==> src/rtl/vga_pkg.sv <==
`default_nettype none
// ============================================================================
// Module      : vga_pkg
// Description : Shared definitions for the VGA framebuffer fill path: frame
//               geometry, the fill command record, the fill FSM encoding,
//               AXI-lite write response codes and a constant-multiply helper.
// Revision    : 1.0 - initial release
// ============================================================================
package vga_pkg;

    localparam int FB_WIDTH  = 320;
    localparam int FB_HEIGHT = 240;

    localparam int CMD_X_W   = 9;
    localparam int CMD_Y_W   = 8;
    localparam int COLOR_W   = 12;

    typedef struct packed {
        logic [CMD_X_W-1:0] x;
        logic [CMD_Y_W-1:0] y;
        logic [CMD_X_W-1:0] w;
        logic [CMD_Y_W-1:0] h;
        logic [COLOR_W-1:0] color;
    } fill_cmd_t;

    typedef enum logic [1:0] {
        ST_IDLE    = 2'd0,
        ST_ISSUE   = 2'd1,
        ST_RESP    = 2'd2,
        ST_ADVANCE = 2'd3
    } fill_state_t;

    localparam logic [1:0] RESP_OKAY   = 2'b00;
    localparam logic [1:0] RESP_SLVERR = 2'b10;

    // Multiply by a constant as a sum of shifted copies; with k fixed at
    // elaboration this reduces to a handful of adders, never a multiplier.
    function automatic logic [31:0] const_mul(input logic [31:0] a, input int k);
        logic [31:0] acc;
        acc = '0;
        for (int i = 0; i < 31; i++) begin
            if (k[i]) begin
                acc = acc + (a << i);
            end
        end
        return acc;
    endfunction

endpackage
`default_nettype wire

==> src/rtl/axil_write_issue.sv <==
`default_nettype none
// ============================================================================
// Module      : axil_write_issue
// Description : Single-transaction AXI-lite write sequencer. A start strobe
//               loads address/data and raises awvalid and wvalid; each valid
//               drops after its own handshake; bready is raised once both
//               have completed and held until the B handshake.
// Ports       : start/addr/data  - launch one write (only while !busy)
//               busy             - a write is in flight
//               done             - strobe on the B handshake
//               resp_err         - qualifies done: bresp was not OKAY
//               aw*/w*/b*        - master side of the write channels
// Revision    : 1.0 - initial release
// ============================================================================
module axil_write_issue #(
    parameter int ADDR_WIDTH = 17,
    parameter int DATA_WIDTH = 12
) (
    input  logic                  clk,
    input  logic                  rst,
    input  logic                  start,
    input  logic [ADDR_WIDTH-1:0] addr,
    input  logic [DATA_WIDTH-1:0] data,
    output logic                  busy,
    output logic                  resp_err,
    output logic                  done,
    output logic [ADDR_WIDTH-1:0] awaddr,
    output logic                  awvalid,
    input  logic                  awready,
    output logic [DATA_WIDTH-1:0] wdata,
    output logic                  wvalid,
    input  logic                  wready,
    input  logic [1:0]            bresp,
    input  logic                  bvalid,
    output logic                  bready
);
    import vga_pkg::*;

    logic [ADDR_WIDTH-1:0] r_awaddr;
    logic [DATA_WIDTH-1:0] r_wdata;
    logic                  r_awvalid;
    logic                  r_wvalid;
    logic                  r_bready;

    // A channel counts as finished if it already handshook or does so now.
    logic w_aw_ok;
    logic w_w_ok;

    assign w_aw_ok = !r_awvalid || awready;
    assign w_w_ok  = !r_wvalid  || wready;

    always_ff @(posedge clk) begin
        if (rst) begin
            r_awaddr  <= '0;
            r_wdata   <= '0;
            r_awvalid <= 1'b0;
            r_wvalid  <= 1'b0;
            r_bready  <= 1'b0;
        end else if (start) begin
            r_awaddr  <= addr;
            r_wdata   <= data;
            r_awvalid <= 1'b1;
            r_wvalid  <= 1'b1;
        end else begin
            if (r_awvalid && awready) begin
                r_awvalid <= 1'b0;
            end
            if (r_wvalid && wready) begin
                r_wvalid <= 1'b0;
            end
            if ((r_awvalid || r_wvalid) && w_aw_ok && w_w_ok) begin
                r_bready <= 1'b1;
            end
            if (r_bready && bvalid) begin
                r_bready <= 1'b0;
            end
        end
    end

    assign awaddr   = r_awaddr;
    assign wdata    = r_wdata;
    assign awvalid  = r_awvalid;
    assign wvalid   = r_wvalid;
    assign bready   = r_bready;
    assign busy     = r_awvalid || r_wvalid || r_bready;
    assign done     = r_bready && bvalid;
    assign resp_err = done && (bresp != RESP_OKAY);

endmodule
`default_nettype wire

==> src/rtl/vga_fill_master.sv <==
`default_nettype none
// ============================================================================
// Module      : vga_fill_master
// Description : Rectangle-fill write initiator for the VGA framebuffer. Clips
//               a (x, y, w, h, color) command to the frame and issues one
//               single-beat AXI-lite write per pixel, row-major, with at most
//               one write outstanding.
// Ports       : cmd_*            - fill command, accepted on valid && ready
//               busy / done      - command in progress / completion pulse
//               err              - sticky non-OKAY response since last accept
//               aw*/w*/b*        - master side of the framebuffer write port
// Revision    : 1.0 - initial release
// ============================================================================
module vga_fill_master #(
    parameter int DATA_WIDTH = 12,
    parameter int ADDR_WIDTH = 17,
    parameter int FB_WIDTH   = 320,
    parameter int FB_HEIGHT  = 240,
    parameter int X_WIDTH    = 9,
    parameter int Y_WIDTH    = 8
) (
    input  logic                  clk,
    input  logic                  rst,
    input  logic                  cmd_valid,
    output logic                  cmd_ready,
    input  logic [X_WIDTH-1:0]    cmd_x,
    input  logic [Y_WIDTH-1:0]    cmd_y,
    input  logic [X_WIDTH-1:0]    cmd_w,
    input  logic [Y_WIDTH-1:0]    cmd_h,
    input  logic [DATA_WIDTH-1:0] cmd_color,
    output logic                  busy,
    output logic                  done,
    output logic                  err,
    output logic [ADDR_WIDTH-1:0] awaddr,
    output logic [2:0]            awprot,
    output logic                  awvalid,
    input  logic                  awready,
    output logic [DATA_WIDTH-1:0] wdata,
    output logic                  wvalid,
    input  logic                  wready,
    input  logic [1:0]            bresp,
    input  logic                  bvalid,
    output logic                  bready
);
    import vga_pkg::*;

    localparam logic [X_WIDTH:0]    c_fb_w     = (X_WIDTH+1)'(FB_WIDTH);
    localparam logic [Y_WIDTH:0]    c_fb_h     = (Y_WIDTH+1)'(FB_HEIGHT);
    localparam logic [ADDR_WIDTH-1:0] c_row_step = ADDR_WIDTH'(FB_WIDTH);

    fill_state_t           r_state;
    logic                  r_cmd_ready;
    logic                  r_busy;
    logic                  r_done;
    logic                  r_err;
    logic [X_WIDTH-1:0]    r_x0;
    logic [X_WIDTH:0]      r_x_end;
    logic [Y_WIDTH:0]      r_y_end;
    logic [X_WIDTH:0]      r_cur_x;
    logic [Y_WIDTH:0]      r_cur_y;
    logic [ADDR_WIDTH-1:0] r_row_base;
    logic [DATA_WIDTH-1:0] r_color;

    logic                  w_accept;
    logic                  w_empty;
    logic [X_WIDTH:0]      w_x_sum;
    logic [Y_WIDTH:0]      w_y_sum;
    logic [X_WIDTH:0]      w_x_end_clip;
    logic [Y_WIDTH:0]      w_y_end_clip;
    logic [ADDR_WIDTH-1:0] w_cmd_row_base;
    logic [X_WIDTH:0]      w_x_inc;
    logic                  w_wrap;
    logic [X_WIDTH:0]      w_next_x;
    logic [Y_WIDTH:0]      w_next_y;
    logic [ADDR_WIDTH-1:0] w_next_row_base;
    logic                  w_last;
    logic                  w_start;
    logic [ADDR_WIDTH-1:0] w_start_addr;
    logic [DATA_WIDTH-1:0] w_start_data;
    logic                  w_wr_busy;
    logic                  w_wr_done;
    logic                  w_wr_err;
    logic                  w_aw_ok;
    logic                  w_w_ok;

    // Command-side clipping; sums are one bit wider so they cannot wrap.
    assign w_accept       = cmd_valid && r_cmd_ready && (r_state == ST_IDLE);
    assign w_x_sum        = {1'b0, cmd_x} + {1'b0, cmd_w};
    assign w_y_sum        = {1'b0, cmd_y} + {1'b0, cmd_h};
    assign w_x_end_clip   = (w_x_sum > c_fb_w) ? c_fb_w : w_x_sum;
    assign w_y_end_clip   = (w_y_sum > c_fb_h) ? c_fb_h : w_y_sum;
    assign w_empty        = (cmd_w == '0) || (cmd_h == '0) ||
                            ({1'b0, cmd_x} >= c_fb_w) || ({1'b0, cmd_y} >= c_fb_h);
    assign w_cmd_row_base = ADDR_WIDTH'(const_mul(32'(cmd_y), FB_WIDTH));

    // Raster stepping used in ADVANCE; the same values seed the next write.
    assign w_x_inc         = r_cur_x + 1'b1;
    assign w_wrap          = (w_x_inc == r_x_end);
    assign w_next_x        = w_wrap ? {1'b0, r_x0} : w_x_inc;
    assign w_next_y        = w_wrap ? (r_cur_y + 1'b1) : r_cur_y;
    assign w_next_row_base = w_wrap ? (r_row_base + c_row_step) : r_row_base;
    assign w_last          = w_wrap && (w_next_y == r_y_end);

    // The write is launched on the edge that enters ISSUE, so address and
    // data come from the command (first pixel) or from the stepped raster.
    assign w_start      = !w_wr_busy &&
                          ((w_accept && !w_empty) || (r_state == ST_ADVANCE && !w_last));
    assign w_start_addr = (r_state == ST_IDLE) ? (w_cmd_row_base + ADDR_WIDTH'(cmd_x))
                                               : (w_next_row_base + ADDR_WIDTH'(w_next_x));
    assign w_start_data = (r_state == ST_IDLE) ? cmd_color : r_color;

    assign w_aw_ok = !awvalid || awready;
    assign w_w_ok  = !wvalid  || wready;

    always_ff @(posedge clk) begin
        if (rst) begin
            r_state     <= ST_IDLE;
            r_cmd_ready <= 1'b0;
            r_busy      <= 1'b0;
            r_done      <= 1'b0;
            r_err       <= 1'b0;
            r_x0        <= '0;
            r_x_end     <= '0;
            r_y_end     <= '0;
            r_cur_x     <= '0;
            r_cur_y     <= '0;
            r_row_base  <= '0;
            r_color     <= '0;
        end else begin
            r_done <= 1'b0;
            case (r_state)
                ST_IDLE: begin
                    r_cmd_ready <= 1'b1;
                    if (w_accept) begin
                        r_err      <= 1'b0;
                        r_x0       <= cmd_x;
                        r_x_end    <= w_x_end_clip;
                        r_y_end    <= w_y_end_clip;
                        r_cur_x    <= {1'b0, cmd_x};
                        r_cur_y    <= {1'b0, cmd_y};
                        r_row_base <= w_cmd_row_base;
                        r_color    <= cmd_color;
                        if (w_empty) begin
                            r_done <= 1'b1;
                        end else begin
                            r_state     <= ST_ISSUE;
                            r_busy      <= 1'b1;
                            r_cmd_ready <= 1'b0;
                        end
                    end
                end
                ST_ISSUE: begin
                    if (w_aw_ok && w_w_ok) begin
                        r_state <= ST_RESP;
                    end
                end
                ST_RESP: begin
                    if (w_wr_done) begin
                        if (w_wr_err) begin
                            r_err <= 1'b1;
                        end
                        r_state <= ST_ADVANCE;
                    end
                end
                ST_ADVANCE: begin
                    r_cur_x    <= w_next_x;
                    r_cur_y    <= w_next_y;
                    r_row_base <= w_next_row_base;
                    if (w_last) begin
                        r_done      <= 1'b1;
                        r_busy      <= 1'b0;
                        r_cmd_ready <= 1'b1;
                        r_state     <= ST_IDLE;
                    end else begin
                        r_state <= ST_ISSUE;
                    end
                end
                default: r_state <= ST_IDLE;
            endcase
        end
    end

    axil_write_issue #(
        .ADDR_WIDTH (ADDR_WIDTH),
        .DATA_WIDTH (DATA_WIDTH)
    ) u_wr (
        .clk      (clk),
        .rst      (rst),
        .start    (w_start),
        .addr     (w_start_addr),
        .data     (w_start_data),
        .busy     (w_wr_busy),
        .resp_err (w_wr_err),
        .done     (w_wr_done),
        .awaddr   (awaddr),
        .awvalid  (awvalid),
        .awready  (awready),
        .wdata    (wdata),
        .wvalid   (wvalid),
        .wready   (wready),
        .bresp    (bresp),
        .bvalid   (bvalid),
        .bready   (bready)
    );

    assign cmd_ready = r_cmd_ready;
    assign busy      = r_busy;
    assign done      = r_done;
    assign err       = r_err;
    assign awprot    = 3'b000;

endmodule
`default_nettype wire

==> config.mk <==
export PLATFORM = asap7
export DESIGN_NAME = vga_fill_master
export DESIGN_NICKNAME = d
export VERILOG_FILES = /design/src/rtl/vga_pkg.sv /design/src/rtl/axil_write_issue.sv /design/src/rtl/vga_fill_master.sv
export SDC_FILE = /design/constraint.sdc
export NUM_CORES = 1
export LEC_CHECK = 0
export ABC_CLOCK_PERIOD_IN_PS = 615
export BUFFER_PORTS_ARGS = -buffer_cell BUFx2_ASAP7_75t_R
export CAP_MARGIN = 0
export CORE_UTILIZATION = 65
export CORNER = BC
export DETAILED_ROUTE_END_ITERATION = 8
export PLACE_DENSITY = 0.88
export SLEW_MARGIN = 0
export SYNTH_ARGS = -nofsm -noshare
export SYNTH_HDL_FRONTEND = slang
export SYNTH_SLANG_ARGS = --single-unit
export TNS_END_PERCENT = 20
==> constraint.sdc <==
# times in ps, capacitances in fF
create_clock -name clk -period 615 [get_ports clk]
set_input_delay 153.75 -clock clk [delete_from_list [all_inputs] [get_ports clk]]
set_output_delay 153.75 -clock clk [all_outputs]
set_load 2 [all_outputs]
# Word level (Yosys, flattened, before mapping)
# Cells that the tools add are included.
dict set report word_totals {
  mem_bits_ro 0
  mem_count 0
  latch_bits 0
  wordCells 123
  ramBits 0
  in_bits 54
  reg_bits 114
}
dict set report classes {
  bitwise_logic 1
  multipliers 0
  order_cmp 4
  n_eq_ne 11
  reduce_logical 42
  muxes 40
  div 0
  n_shift 0
  addsub 8
}
# operator count
set ops {}
lappend ops {{$mux W17} 3}
lappend ops {{$pmux W17 S2} 1}
lappend ops {{$mux W10} 3}
lappend ops {{$mux W9} 3}
lappend ops {{$pmux W10 S2} 1}
lappend ops {{$mux W1} 18}
lappend ops {{$pmux W9 S2} 1}
lappend ops {{$add A14 B16 Y17} 1}
lappend ops {{$add A17 B10 Y17} 1}
lappend ops {{$add A17 B9 Y17} 1}
lappend ops {{$add A17 B9 Y17 const B} 1}
lappend ops {{$logic_and A1 B1 Y1} 13}
lappend ops {{$mux W12} 1}
lappend ops {{$reduce_and A4 Y1} 3}
lappend ops {{$reduce_bool A2 Y1} 6}
lappend ops {{$add A10 B1 Y10 const B} 1}
lappend ops {{$add A9 B9 Y10} 1}
lappend ops {{$eq A10 B10 Y1} 1}
lappend ops {{$gt A10 B9 Y1 const B} 1}
lappend ops {{$add A8 B8 Y9} 1}
lappend ops {{$add A9 B1 Y9 const B} 1}
lappend ops {{$eq A9 B9 Y1} 1}
lappend ops {{$ge A9 B9 Y1 const B} 1}
lappend ops {{$gt A9 B8 Y1 const B} 1}
lappend ops {{other kinds (15)} 40}

# Longest topological paths before layout
# Gate-level depths: netlist (run 1).
dict set report depth {
  word_depth 11
  ltp_mapped 18
  ltp_nobuf 17
}

# Modules after synthesis
# From an unflattened synthesis (run 1), not the netlist that was laid out.
dict set report unflattened {
  hier_cells 922
  hier_area_um2 111.391
}
# mod n_inst area_each_um2 cells_each
set by_module_without_submodules {}
lappend by_module_without_submodules {vga_fill_master 1 92.393 778}
lappend by_module_without_submodules {axil_write_issue 1 18.998 144}

# Worst setup path after synthesis (run 1)
# OpenSTA, ideal clock, no wires.
dict set report synth_timing {
  kind {input port to flip-flop}
  start {input port cmd_x[0]}
  end {register r_x_end[0]}
  path_slack_ps 143.2
  cell_stages 17
  t_arrival_ps 456.8
  setup_ps 15.0
  path_cell_list {AND2x2 FAx1 FAx1 INVx1 FAx1 INVx1 FAx1 FAx1 INVx1 MAJx2 MAJx2 XNOR2x2 AO21x1 OR2x2 BUFx2 OAI22x1 AND2x2}
}
dict set report synth_between {
  elab_chain_len 3
}
# element line_no
set synth_rtl {}
lappend synth_rtl {{start: declaration} vga_fill_master.sv:26} ;# input logic [X_WIDTH-1:0] cmd_x,
lappend synth_rtl {{$add A9 B9 Y10 *} vga_fill_master.sv:88} ;# assign w_x_sum = {1'b0, cmd_x} + {1'b0, cmd_w};
lappend synth_rtl {{$gt A10 B9 Y1} vga_fill_master.sv:90} ;# assign w_x_end_clip = (w_x_sum > c_fb_w) ? c_fb_w : w_x_sum;
lappend synth_rtl {{$mux W10 *} vga_fill_master.sv:90}
lappend synth_rtl {{end signal: assignment} vga_fill_master.sv:137} ;# r_x_end <= w_x_end_clip;
lappend synth_rtl {{end: declaration} vga_fill_master.sv:57} ;# logic [X_WIDTH:0] r_x_end;
# Mark *: on every way between the ends. The rest lies on a longest branch, timed or not.
# A chain may end at the register's enable or synchronous reset.

# Worst setup path in the final report (run 1)
dict set report layout_timing {
  start {register r_cur_x[0]}
  end {register u_wr.r_wdata[11] (netlist: u_wr.wdata[11])}
}
dict set report layout_between {
  elab_chain_len 9
}
# element line_no
set layout_rtl {}
lappend layout_rtl {{start: declaration} vga_fill_master.sv:59} ;# logic [X_WIDTH:0] r_cur_x;
lappend layout_rtl {{start signal: assignment} vga_fill_master.sv:139} ;# r_cur_x <= {1'b0, cmd_x};
lappend layout_rtl {{start signal: assignment} vga_fill_master.sv:166} ;# r_cur_x <= w_next_x;
lappend layout_rtl {{$add A10 B1 Y10 *} vga_fill_master.sv:97} ;# assign w_x_inc = r_cur_x + 1'b1;
lappend layout_rtl {{$eq A10 B10 Y1 *} vga_fill_master.sv:98} ;# assign w_wrap = (w_x_inc == r_x_end);
lappend layout_rtl {{$mux W9} vga_fill_master.sv:100} ;# assign w_next_y = w_wrap ? (r_cur_y + 1'b1) : r_cur_y;
lappend layout_rtl {{$eq A9 B9 Y1} vga_fill_master.sv:102} ;# assign w_last = w_wrap && (w_next_y == r_y_end);
lappend layout_rtl {{$logic_and A1 B1 Y1 *} vga_fill_master.sv:102}
lappend layout_rtl {{$logic_not A1 Y1 *} vga_fill_master.sv:107} ;# ((w_accept && !w_empty) || (r_state == ST_ADVANCE && !w_last));
lappend layout_rtl {{$logic_and A1 B1 Y1 *} vga_fill_master.sv:107}
lappend layout_rtl {{$logic_or A1 B1 Y1 *} vga_fill_master.sv:107}
lappend layout_rtl {{$logic_and A1 B1 Y1 *} vga_fill_master.sv:106} ;# assign w_start = !w_wr_busy &&
lappend layout_rtl {{end signal: assignment} axil_write_issue.sv:61} ;# r_wdata <= data;
lappend layout_rtl {{end: declaration} axil_write_issue.sv:40} ;# logic [DATA_WIDTH-1:0] r_wdata;
# Marks and branches as above.

==> flow_metrics.env, run 1 <==
export IMPL_run_status="complete, no violations"
export IMPL_synth_most_common_cell="INVx1"
export IMPL_timing_rr_end="u_wr.wdata[11]"
export IMPL_synth_area_per_cell_um2=0.122
export IMPL_floorplan_core_area_um2=169
export IMPL_detail_route_vias_per_cell=7.85
export IMPL_drt_iter0_drc=275
export IMPL_cts_tree="done"
export IMPL_regToRegSetupSlack_ps=145
export IMPL_finalMaxSlewViolations=0
export IMPL_cts_repair_resized=0
export IMPL_initial_core_util_pct=65.7
export IMPL_critPathLaunchType="flip-flop"
export IMPL_rr_worst_depth=11
export IMPL_number_of_antenna_cells_inserted=0
export IMPL_grt_first_pass_wirelength_mm=3.60
export IMPL_synth_cell_types=44
export IMPL_worst_hold_path_type="reg -> reg"
export IMPL_die_height_um=15.1
export IMPL_place_gp_congestion=0.591
export IMPL_yosys_most_used_dff="DFFHQNx1"
export IMPL_multi_input_area_um2=69.9
export IMPL_cts_post_setup_buffers_inserted=0
export IMPL_setup_viol_count_final=0
export IMPL_post_layout_total_power_w=0.000677
export IMPL_placedInstanceArea_um2=116
export IMPL_largest_net_degree_at_the_start_of_global_routing=57
export IMPL_clk_insertion_delay_late_ps=53
export IMPL_worst_hold_slack_ps=41.9
export IMPL_p_per_area_nw_per_um2=5740
export IMPL_clk_pin_slew_worst_paths_ps=26
export IMPL_first_global_vias=7474
export IMPL_cp_arrival_ps=516
export IMPL_leakage_nw=76.6
export IMPL_layout_area_overhead_vs_synth_pct=6.45
export IMPL_grt_setup_unrepaired="false"
export IMPL_clock_path_buffers=2
export IMPL_pin_count=93
export IMPL_finish_instance_area_um2=118
export IMPL_timing_critical_path_fanout_max=16
export IMPL_rows=48
export IMPL_filler_cell_count=890
export IMPL_synth_cell_area_um2=111
export IMPL_top_cells_by_area_in_the_synthesized_netlist="DFFHQNx1 (28%), XNOR2x2 (6.4%), NOR2x1 (5.3%)"
export IMPL_layout_nets=1021
export IMPL_synth_area_leader="DFFHQNx1"
export IMPL_drt_wl_total_mm=2.24
export IMPL_timing_slew_headroom_pct=46.0
export IMPL_timing_hold_worst_path_depth=1
export IMPL_layout_min_cycle_time_ps=470
export IMPL_placement_io_buffers=89
export IMPL_fin_setup_tns_ps=0
export IMPL_ys_async_sr_fraction_pct=0
export IMPL_final_min_period_over_clock_period_pct=76.5
export IMPL_worstHoldStart="u_wr.awaddr[12]"
export IMPL_timing_worst_setup_path_type="reg -> reg"
export IMPL_dr_pass1_iters=4
export IMPL_vias=8254
export IMPL_max_clock_freq_ghz=2.13
export IMPL_synthDominantCellAreaShare_pct=27.9
export IMPL_detailed_place_hpwl_mm=1.60
export IMPL_ctsHoldBuffers=0
export IMPL_chipWidth_um=15.1
export IMPL_ir_worst_vdd_mv=1.81
export IMPL_ys_ff_latch=106
export IMPL_die_area_um2=227
export IMPL_numCtsBuffers=9
export IMPL_regArea_um2=30.9
export IMPL_worst_r2r_startpoint="r_cur_x[0]"
export IMPL_tightest_slew_ps=173
export IMPL_cap_violations=0
export IMPL_final_global_route_overflow_total=0
export IMPL_hold_end="u_wr.awaddr[12]"
export IMPL_number_of_design_rule_violations_left_after_detail_routing=0
export IMPL_netlist_instances=908
export IMPL_critPathCaptureType="flip-flop"
export IMPL_skew_ps=4.51
export IMPL_synthTopCellsByCount="INVx1 (110), DFFHQNx1 (106), NOR2x1 (67)"
export IMPL_track_usage_pct=12.1
export IMPL_ant_nets_after_route=0
export IMPL_synth_sequential_area_ratio_pct=27.9
export IMPL_htreeDepth=3
export IMPL_final_hold_viol_count=0
export IMPL_cts_sink_count=106
export IMPL_final_layout_size_suffix_gt1_share_pct=36.8
export IMPL_cts_root_buffer="BUFx4"
export IMPL_detailed_route_wire_length_per_cell_um=2.12
export IMPL_critPathRequiredTime_ps=660
export IMPL_synth_warning_count=1
-- critical path: stages (launching register included) --
cell	delay, ps
DFFHQNx1	62
OR4x1	54
OR3x2	41
AO21x1	22
AOI21x1	38
AND4x1	38
XNOR2x2	28
OR4x1	28
OR5x1	38
NAND2x1	46
BUFx3	34
OA211x2	24
-- cells by family after synthesis --
family | share of synthesized area [%]
adders and majority gates | 4.60
and+or+nand+nor | 24.1
xor gates and xnor gates | 8.83
buffers and inverters | 9.03
DFF | 27.9
other | 0.0395
AOI/OAI and AO/OA | 25.5
-- worst max-delay path by stage --
stage                    start         endpoint  slack (ps)  cells past startpoint
floorplan             cmd_x[0]       r_x_end[0]         143                     17
global placement      cmd_y[3]  u_wr.awaddr[16]         129                     15
detailed placement    cmd_y[3]  u_wr.awaddr[16]         121                     15
CTS                 r_cur_x[0]   u_wr.awaddr[5]         152                     11
global route        r_cur_x[0]   u_wr.wdata[11]         132                     11
finish              r_cur_x[0]   u_wr.wdata[11]         145                     11
-- layout by cell type (no fill, tap or decap), drive strengths merged, types with 38 or more instances in the layout --
master    n
AND2     38
AO21     60
BUF     106
DFFHQN  106
INV     115
NAND2    54
NOR2     67
OA21     52
OA211    47
XNOR2    44
-- registers in the layout (all words and copies together), names as in the netlist, 2 cells and up --
register and cells:
r_color 12, r_cur_x 10, r_cur_y 9, r_row_base 11, r_state 2, r_x0 9, r_x_end 9, r_y_end 8
u_wr.awaddr 17, u_wr.wdata 12
-- layout make-up --
type | instances | share of cell area (%)
clock buffer | 9 | 0.779
clock inverter | 7 | 1.04
inverter | 110 | 4.08
multi-input combinational | 624 | 59.2
sequential | 106 | 26.2
tap | 96 | 2.37
tie | 3 | 0.111
timing repair buffer | 97 | 6.19
-- through the flow --
| step | cells | setup WS (ps) | util [%] |
|---|---|---|---|
| floorplan | 910 | 143 | - |
| global placement | 1036 | 129 | 68.7 |
| detailed placement | 1036 | 121 | 68.7 |
| CTS | 1052 | 152 | 69.9 |
| global route | 1052 | 132 | 69.9 |
| finish | 1052 | 145 | 69.9 |
-- metal layers --
| layer | GRT usage [%] | wire [um] |
|---|---|---|
| M3 | 24.0 | 1080 |
| M7 | 0 | 0 |
| M4 | 2.87 | 302 |
| M2 | 29.0 | 797 |
| M5 | 2.83 | 60 |
| M6 | 0 | 0 |
-- report_power, final --
group / internal, W / switching (W)
logic: 0.000107 / 0.000113
registers: 0.000285 / 0.0000179
clock network: 0.0000476 / 0.000106
No activity file was read; power rests on OpenSTA's default activity.
==> run 2, diff against run 1 <==
ABC_AREA = 1   (was default)
ABC_CLOCK_PERIOD_IN_PS = 405   (was 615)
CORE_UTILIZATION = 55   (was 65)
PLACE_DENSITY = 0.79   (was 0.88)
clock period = 405 ps   (was 615 ps; I/O delays follow)
==> run 2 against run 1 <==
First-iteration DRC count is 36% lower; maximum frequency is 19% higher; synthesized cell count is 10% higher; hold slack better by 4.6 ps; sequential power is 130% higher; clock power is 79% higher; core utilization is 6.6 points lower; sequential share of layout area is 3.4 points lower; setup slack worse by 140 ps; non-clock buffer count is 73 higher.
==> flow_metrics.env, run 2 <==
export IMPL_placement_io_buffers=89
export IMPL_cap_violations=0
export IMPL_netlist_instances=1001
export IMPL_place_gp_congestion=0.578
export IMPL_dr_pass1_iters=6
export IMPL_ir_worst_vdd_mv=7.51
export IMPL_drt_iter0_drc=175
export IMPL_number_of_antenna_cells_inserted=0
export IMPL_most_frequent_cell_on_the_critical_path="NOR2x2"
export IMPL_floorplan_core_area_um2=214
export IMPL_die_height_um=16.7
export IMPL_p_per_area_nw_per_um2=17900
export IMPL_worst_path_largest_cell_delay_ps=49
export IMPL_leakage_nw=90.3
export IMPL_critPathLaunchType="flip-flop"
export IMPL_largest_net_degree_at_the_start_of_global_routing=50
export IMPL_timing_critical_path_fanout_max=7
export IMPL_worst_r2r_startpoint="r_cur_x[1]"
export IMPL_final_global_route_overflow_total=0
export IMPL_critPathRequiredTime_ps=447
export IMPL_final_common_cell="INVx1"
export IMPL_detail_route_vias_per_cell=7.04
export IMPL_worstHoldStart="r_y_end[6]"
export IMPL_crit_path_start="r_cur_x[1]"
export IMPL_place_inst=1208
export IMPL_track_usage_pct=10.5
export IMPL_ys_async_sr_fraction_pct=0
export IMPL_finalMaxSlewViolations=0
export IMPL_timing_slew_headroom_pct=59.7
export IMPL_regToRegSetupSlack_ps=8
export IMPL_clk_insertion_delay_late_ps=52
export IMPL_synthTopCellsByCount="INVx1 (147), DFFHQNx1 (106), NOR2x1 (98)"
export IMPL_regArea_um2=30.9
export IMPL_skew_ps=4.89
export IMPL_first_global_vias=8054
export IMPL_finalNonFillerCells=1245
export IMPL_timing_rr_end="u_wr.wdata[8]"
export IMPL_cts_tree="done"
export IMPL_cp_arrival_ps=439
export IMPL_clock_path_buffers=2
export IMPL_crit_slowest_cell="DFFHQNx1"
export IMPL_worstPathCellList="NOR2x2, NAND2x1, XOR2x2, XOR2x2, NOR3x1, NAND2x2, NOR2x2, BUFx6f, NOR2x1, INVx1, NAND2x1, XOR2x2, NAND2x1, OR2x2, OAI21x1, AOI21x1, INVx4, BUFx6f, NOR2x2, NOR2x2"
export IMPL_largest_reg_flops=17
export IMPL_final_hold_viol_count=0
export IMPL_rows=54
export IMPL_synthDominantCellAreaShare_pct=25.8
export IMPL_m3_length_mm=1.18
export IMPL_timing_hold_worst_path_depth=1
export IMPL_ys_ff_latch=106
export IMPL_yosys_most_used_dff="DFFHQNx1"
export IMPL_clk_pin_slew_worst_paths_ps=23
export IMPL_detailed_route_wire_length_per_cell_um=1.94
export IMPL_detailed_place_hpwl_mm=1.88
export IMPL_number_of_design_rule_violations_left_after_detail_routing=0
export IMPL_synth_area_per_cell_um2=0.120
export IMPL_htreeDepth=3
export IMPL_synth_most_common_cell="INVx1"
export IMPL_ctsHoldBuffers=0
export IMPL_initial_core_util_pct=55.9
export IMPL_grt_setup_unrepaired="true"
export IMPL_grt_first_pass_wirelength_mm=3.89
export IMPL_final_layout_size_suffix_gt1_share_pct=35.4
export IMPL_multi_input_area_um2=77.8
export IMPL_synth_cell_types=39
export IMPL_layout_min_cycle_time_ps=397
export IMPL_cts_root_buffer="BUFx4"
export IMPL_rr_worst_depth=20
export IMPL_layout_nets=1202
export IMPL_setup_viol_count_final=0
export IMPL_worst_hold_path_type="reg -> reg"
export IMPL_numCtsBuffers=9
export IMPL_chipWidth_um=16.7
export IMPL_routed_wl_m4_um=259
export IMPL_pin_count=93
export IMPL_run_status="complete, no violations"
export IMPL_die_area_um2=281
export IMPL_cts_sink_count=106
export IMPL_max_clock_freq_ghz=2.52
export IMPL_ant_nets_after_route=0
export IMPL_top_cells_by_area_in_the_synthesized_netlist="DFFHQNx1 (26%), NOR2x1 (7.2%), NAND2x1 (6.9%)"
export IMPL_filler_cell_count=1133
export IMPL_critPathCapture="u_wr.wdata[8]"
export IMPL_drt_wl_total_mm=2.42
export IMPL_synth_area_leader="DFFHQNx1"
export IMPL_critPathCaptureType="flip-flop"
export IMPL_layout_area_overhead_vs_synth_pct=13.3
export IMPL_final_min_period_over_clock_period_pct=98.0
export IMPL_wirelength_m2_um=922
export IMPL_synth_cell_area_um2=120
export IMPL_synth_warning_count=1
export IMPL_tightest_slew_ps=129
export IMPL_final_cell_mix="INVx1 (143), DFFHQNx1 (106), NOR2x1 (97), NAND2x1 (94), BUFx2 (89)"
export IMPL_worst_hold_slack_ps=46.6
export IMPL_synth_sequential_area_ratio_pct=25.8
export IMPL_timing_worst_setup_path_type="reg -> reg"
export IMPL_vias=8762
[run 2: cell types whose count changed in the layout (fill, tap and decap cells not counted), moves of 32 or more]
cell     before  now
NAND2x1      54   94
INVx1       110  143
BUFx3         6   66
NOR2x2        0   45
OAI21x1      19   70
XNOR2x2      44   12
[run 2: metrics by stage]
step / area, um2 / total power [W] / utilization, % / setup WS (ps) / setup TNS, ps
2_1_floorplan: 120 / 0.00190 / - / -9.75 / -66.3
4_1_cts: 133 / 0.00237 / 62.2 / 3.73 / 0
3_3_place_gp: 131 / 0.00210 / 61.1 / -18.0 / -78.6
5_1_grt: 136 / 0.00250 / 63.3 / -1.96 / -14.1
3_5_place_dp: 131 / 0.00211 / 61.1 / -22.6 / -127
6_report: 136 / 0.00242 / 63.3 / 8.08 / 0
[run 2: logic make-up (layout without fill, tap and decap cells)]
family | after synthesis | count (layout) | synth area share, %
simple gates | 350 | 350 | 29.8
compound gates | 267 | 267 | 24.5
buf+inv | 202 | 336 | 9.25
flops | 106 | 106 | 25.8
xor+xnor | 59 | 59 | 7.91
fa+ha+maj | 16 | 16 | 2.73
other cells | 1 | 3 | 0.0366
[run 2: power breakdown]
| group | switching (W) | internal, W | total (W) |
|---|---|---|---|
| clock | 0.000143 | 0.000131 | 0.000275 |
| combinational | 0.000832 | 0.000625 | 0.00146 |
| sequential | 0.0000903 | 0.000599 | 0.000690 |
[run 2: layout make-up]
type | count | area share, %
Clock buffer | 13 | 1.43
Clock inverter | 3 | 0.215
Inverter | 150 | 4.97
Multi-Input combinational cell | 692 | 57.4
Sequential cell | 106 | 22.8
Tap cell | 108 | 2.32
Tie cell | 3 | 0.0968
Timing Repair Buffer | 170 | 10.8
[run 2: worst min path at each step]
| stage | end |
|---|---|
| after floorplan | r_y_end[4] |
| after global placement | r_y_end[5] |
| after detailed placement | r_y_end[6] |
| after CTS | err |
| after global routing | err |
| final | r_y_end[6] |
[run 2: metal layers]
layer	GRT usage, %	vias up	part of all wire, %
M1	-	3463	-
M2	25.8	4740	38
M3	21.0	503	49
M4	2.17	56	11
M5	1.97	0	2.3
M6	0	0	0
M7	0	-	0
[run 2: repair_timing]
item                                    4_1_cts  5_1_grt
setup buffers                                 0       20
endpoints found under the setup margin        0       31
gates resized for setup                       0        7
endpoints found under the hold margin         0        0
[run 2: critical path: cells and delay by family (launching register included)]
family	cells	cell delay, ps
flip-flops	1	49
XOR/XNOR	3	84
AND/OR/NAND/NOR	11	147
buffers and inverters	4	61
AO/OA/AOI/OAI	2	37
==> run 3, diff against run 2 <==
CORE_UTILIZATION = 30   (was 55)
PLACE_DENSITY = 0.49   (was 0.79)
==> run 3 against run 2 <==
Final cell count up 3.0%; clock-buffer cell count shrank 2; global-route usage fell by 3.4 points; critical path depth decreased by 1; highest routed layer is now M6; clock skew increased by 0.26 ps.
==> flow_metrics.env, run 3 (synthesized netlist as in run 2, its figures left out) <==
export IMPL_clk_pin_slew_worst_paths_ps=26
export IMPL_ir_worst_vdd_mv=4.51
export IMPL_largest_net_degree_at_the_start_of_global_routing=40
export IMPL_layout_area_overhead_vs_synth_pct=14.3
export IMPL_filler_cell_count=1966
export IMPL_floorplan_core_area_um2=393
export IMPL_critPathCaptureType="flip-flop"
export IMPL_clk_insertion_delay_late_ps=54
export IMPL_timing_slew_headroom_pct=62.5
export IMPL_setup_slack_ps=11.4
export IMPL_htreeDepth=3
export IMPL_worst_hold_slack_ps=46.3
export IMPL_die_height_um=22.0
export IMPL_skew_ps=5.15
export IMPL_detail_route_vias_per_cell=6.76
export IMPL_m3_length_mm=1.28
export IMPL_timing_hold_worst_path_depth=1
export IMPL_drt_iter0_drc=152
export IMPL_wirelength_m2_mm=1.27
export IMPL_worstHoldStart="r_y_end[6]"
export IMPL_ant_nets_after_route=0
export IMPL_vias=8663
export IMPL_dr_pass1_iters=3
export IMPL_grt_setup_unrepaired="true"
export IMPL_final_global_route_overflow_total=0
export IMPL_layout_min_cycle_time_ps=394
export IMPL_initial_core_util_pct=30.5
export IMPL_detailed_route_wire_length_per_cell_um=2.17
export IMPL_leakage_nw=89.5
export IMPL_worst_hold_path_type="reg -> reg"
export IMPL_detailed_place_hpwl_mm=2.19
export IMPL_drt_wl_total_mm=2.78
export IMPL_final_cell_mix="INVx1 (143), DFFHQNx1 (106), NOR2x1 (98), NAND2x1 (93), BUFx2 (89)"
export IMPL_routed_wl_m4_um=181
export IMPL_cts_tree="done"
export IMPL_p_per_area_nw_per_um2=17700
export IMPL_regArea_um2=30.9
export IMPL_final_hold_viol_count=0
export IMPL_number_of_design_rule_violations_left_after_detail_routing=0
export IMPL_track_usage_pct=7.07
export IMPL_rr_worst_depth=19
export IMPL_cp_arrival_ps=438
export IMPL_timing_rr_end="u_wr.wdata[8]"
export IMPL_placement_io_buffers=89
export IMPL_regToRegSetupSlack_ps=11
export IMPL_cap_violations=0
export IMPL_tightest_slew_ps=120
export IMPL_hold_end="r_y_end[6]"
export IMPL_critPathRequiredTime_ps=449
export IMPL_critPathLaunchType="flip-flop"
export IMPL_setup_viol_count_final=0
export IMPL_cts_root_buffer="BUFx4"
export IMPL_number_of_antenna_cells_inserted=0
export IMPL_place_gp_congestion=0.552
export IMPL_timing_worst_setup_path_type="reg -> reg"
export IMPL_numCtsBuffers=9
export IMPL_layout_nets=1201
export IMPL_chipWidth_um=22.0
export IMPL_place_ws_ps=-25.1
export IMPL_die_area_um2=483
export IMPL_multi_input_area_um2=77.8
export IMPL_fin_setup_tns_ps=0
export IMPL_final_layout_size_suffix_gt1_share_pct=35.3
export IMPL_max_clock_freq_ghz=2.54
export IMPL_worst_r2r_startpoint="r_cur_x[1]"
export IMPL_clock_path_buffers=2
export IMPL_grt_first_pass_wirelength_mm=4.27
export IMPL_largest_reg_flops=17
export IMPL_timing_critical_path_fanout_max=19
export IMPL_first_global_vias=8017
export IMPL_rows=73
export IMPL_pin_count=93
export IMPL_topRoutingLayerUsed="M6"
export IMPL_final_common_cell="INVx1"
export IMPL_run_status="complete, no violations"
export IMPL_finalMaxSlewViolations=0
export IMPL_cts_sink_count=106
export IMPL_final_min_period_over_clock_period_pct=97.2
-- run 3: worst max-delay path by stage --
stage | start | to | slack [ps] | depth (start not counted)
after floorplan | cmd_y[0] | u_wr.awaddr[15] | -10 | 16
after global placement | cmd_x[0] | r_x_end[6] | -20 | 15
after detailed placement | cmd_x[0] | r_x_end[6] | -25 | 15
after CTS | r_cur_x[0] | u_wr.awaddr[2] | 5 | 19
after global routing | r_cur_x[0] | u_wr.wdata[8] | -3 | 20
final | r_cur_x[1] | u_wr.wdata[8] | 11 | 19
-- run 3: area by class of cell --
| class | count | area share (%) |
|---|---|---|
| multi-input combinational | 692 | 56.9 |
| tie | 3 | 0.0959 |
| clock buffer | 11 | 1.31 |
| sequential | 106 | 22.6 |
| clock inverter | 5 | 0.725 |
| inverter | 150 | 4.91 |
| timing repair buffer | 169 | 10.3 |
| tap | 146 | 3.11 |
-- run 3: timing repair --
action | in CTS | in global routing
hold buffers | 0 | 0
setup buffers | 0 | 5
resized for setup | 0 | 2
setup endpoints to repair | 0 | 29
-- run 3: metal layers --
layer | vias up | global-route usage, %
M6 | 0 | 0
M4 | 56 | 1.76
M7 | - | 0
M5 | 3 | 1.21
M2 | 4830 | 17.9
M3 | 312 | 13.5
M1 | 3462 | -
-- run 3: report_power, final --
part / total [W] / leakage, nW / internal, W / switching, W
Sequential: 0.000673 / 17.3 / 0.000599 / 0.0000736
Clock: 0.000293 / 2.07 / 0.000132 / 0.000161
Combinational: 0.00145 / 70.1 / 0.000603 / 0.000849
Total: 0.00242 / 89.5 / 0.00133 / 0.00108
-- run 3: critical path, stage by stage, from the launching register on --
cell and delay (ps):
DFFHQNx1 48, BUFx3 24, XOR2x2 29, NOR2x1 9, OAI21x1 12, NOR2x1 11
NAND2x1 11, NOR3x1 22, NAND3x2 24, BUFx6f 18, NOR2x1 10, NOR2x1 14
XNOR2x2 27, NAND2x1 11, OR2x2 16, OAI21x1 12, AOI21x1 23, BUFx6f 25
OAI21x1 15, NOR2x2 8
-- run 3: per-stage QoR --
step	instance area [um2]	utilization, %	std cells	total power, W
floorplan	120	-	1003	0.00190
global placement	133	34.0	1261	0.00214
detailed placement	133	34.0	1261	0.00215
CTS	136	34.7	1277	0.00243
global route	137	34.8	1282	0.00252
finish	137	34.8	1282	0.00242
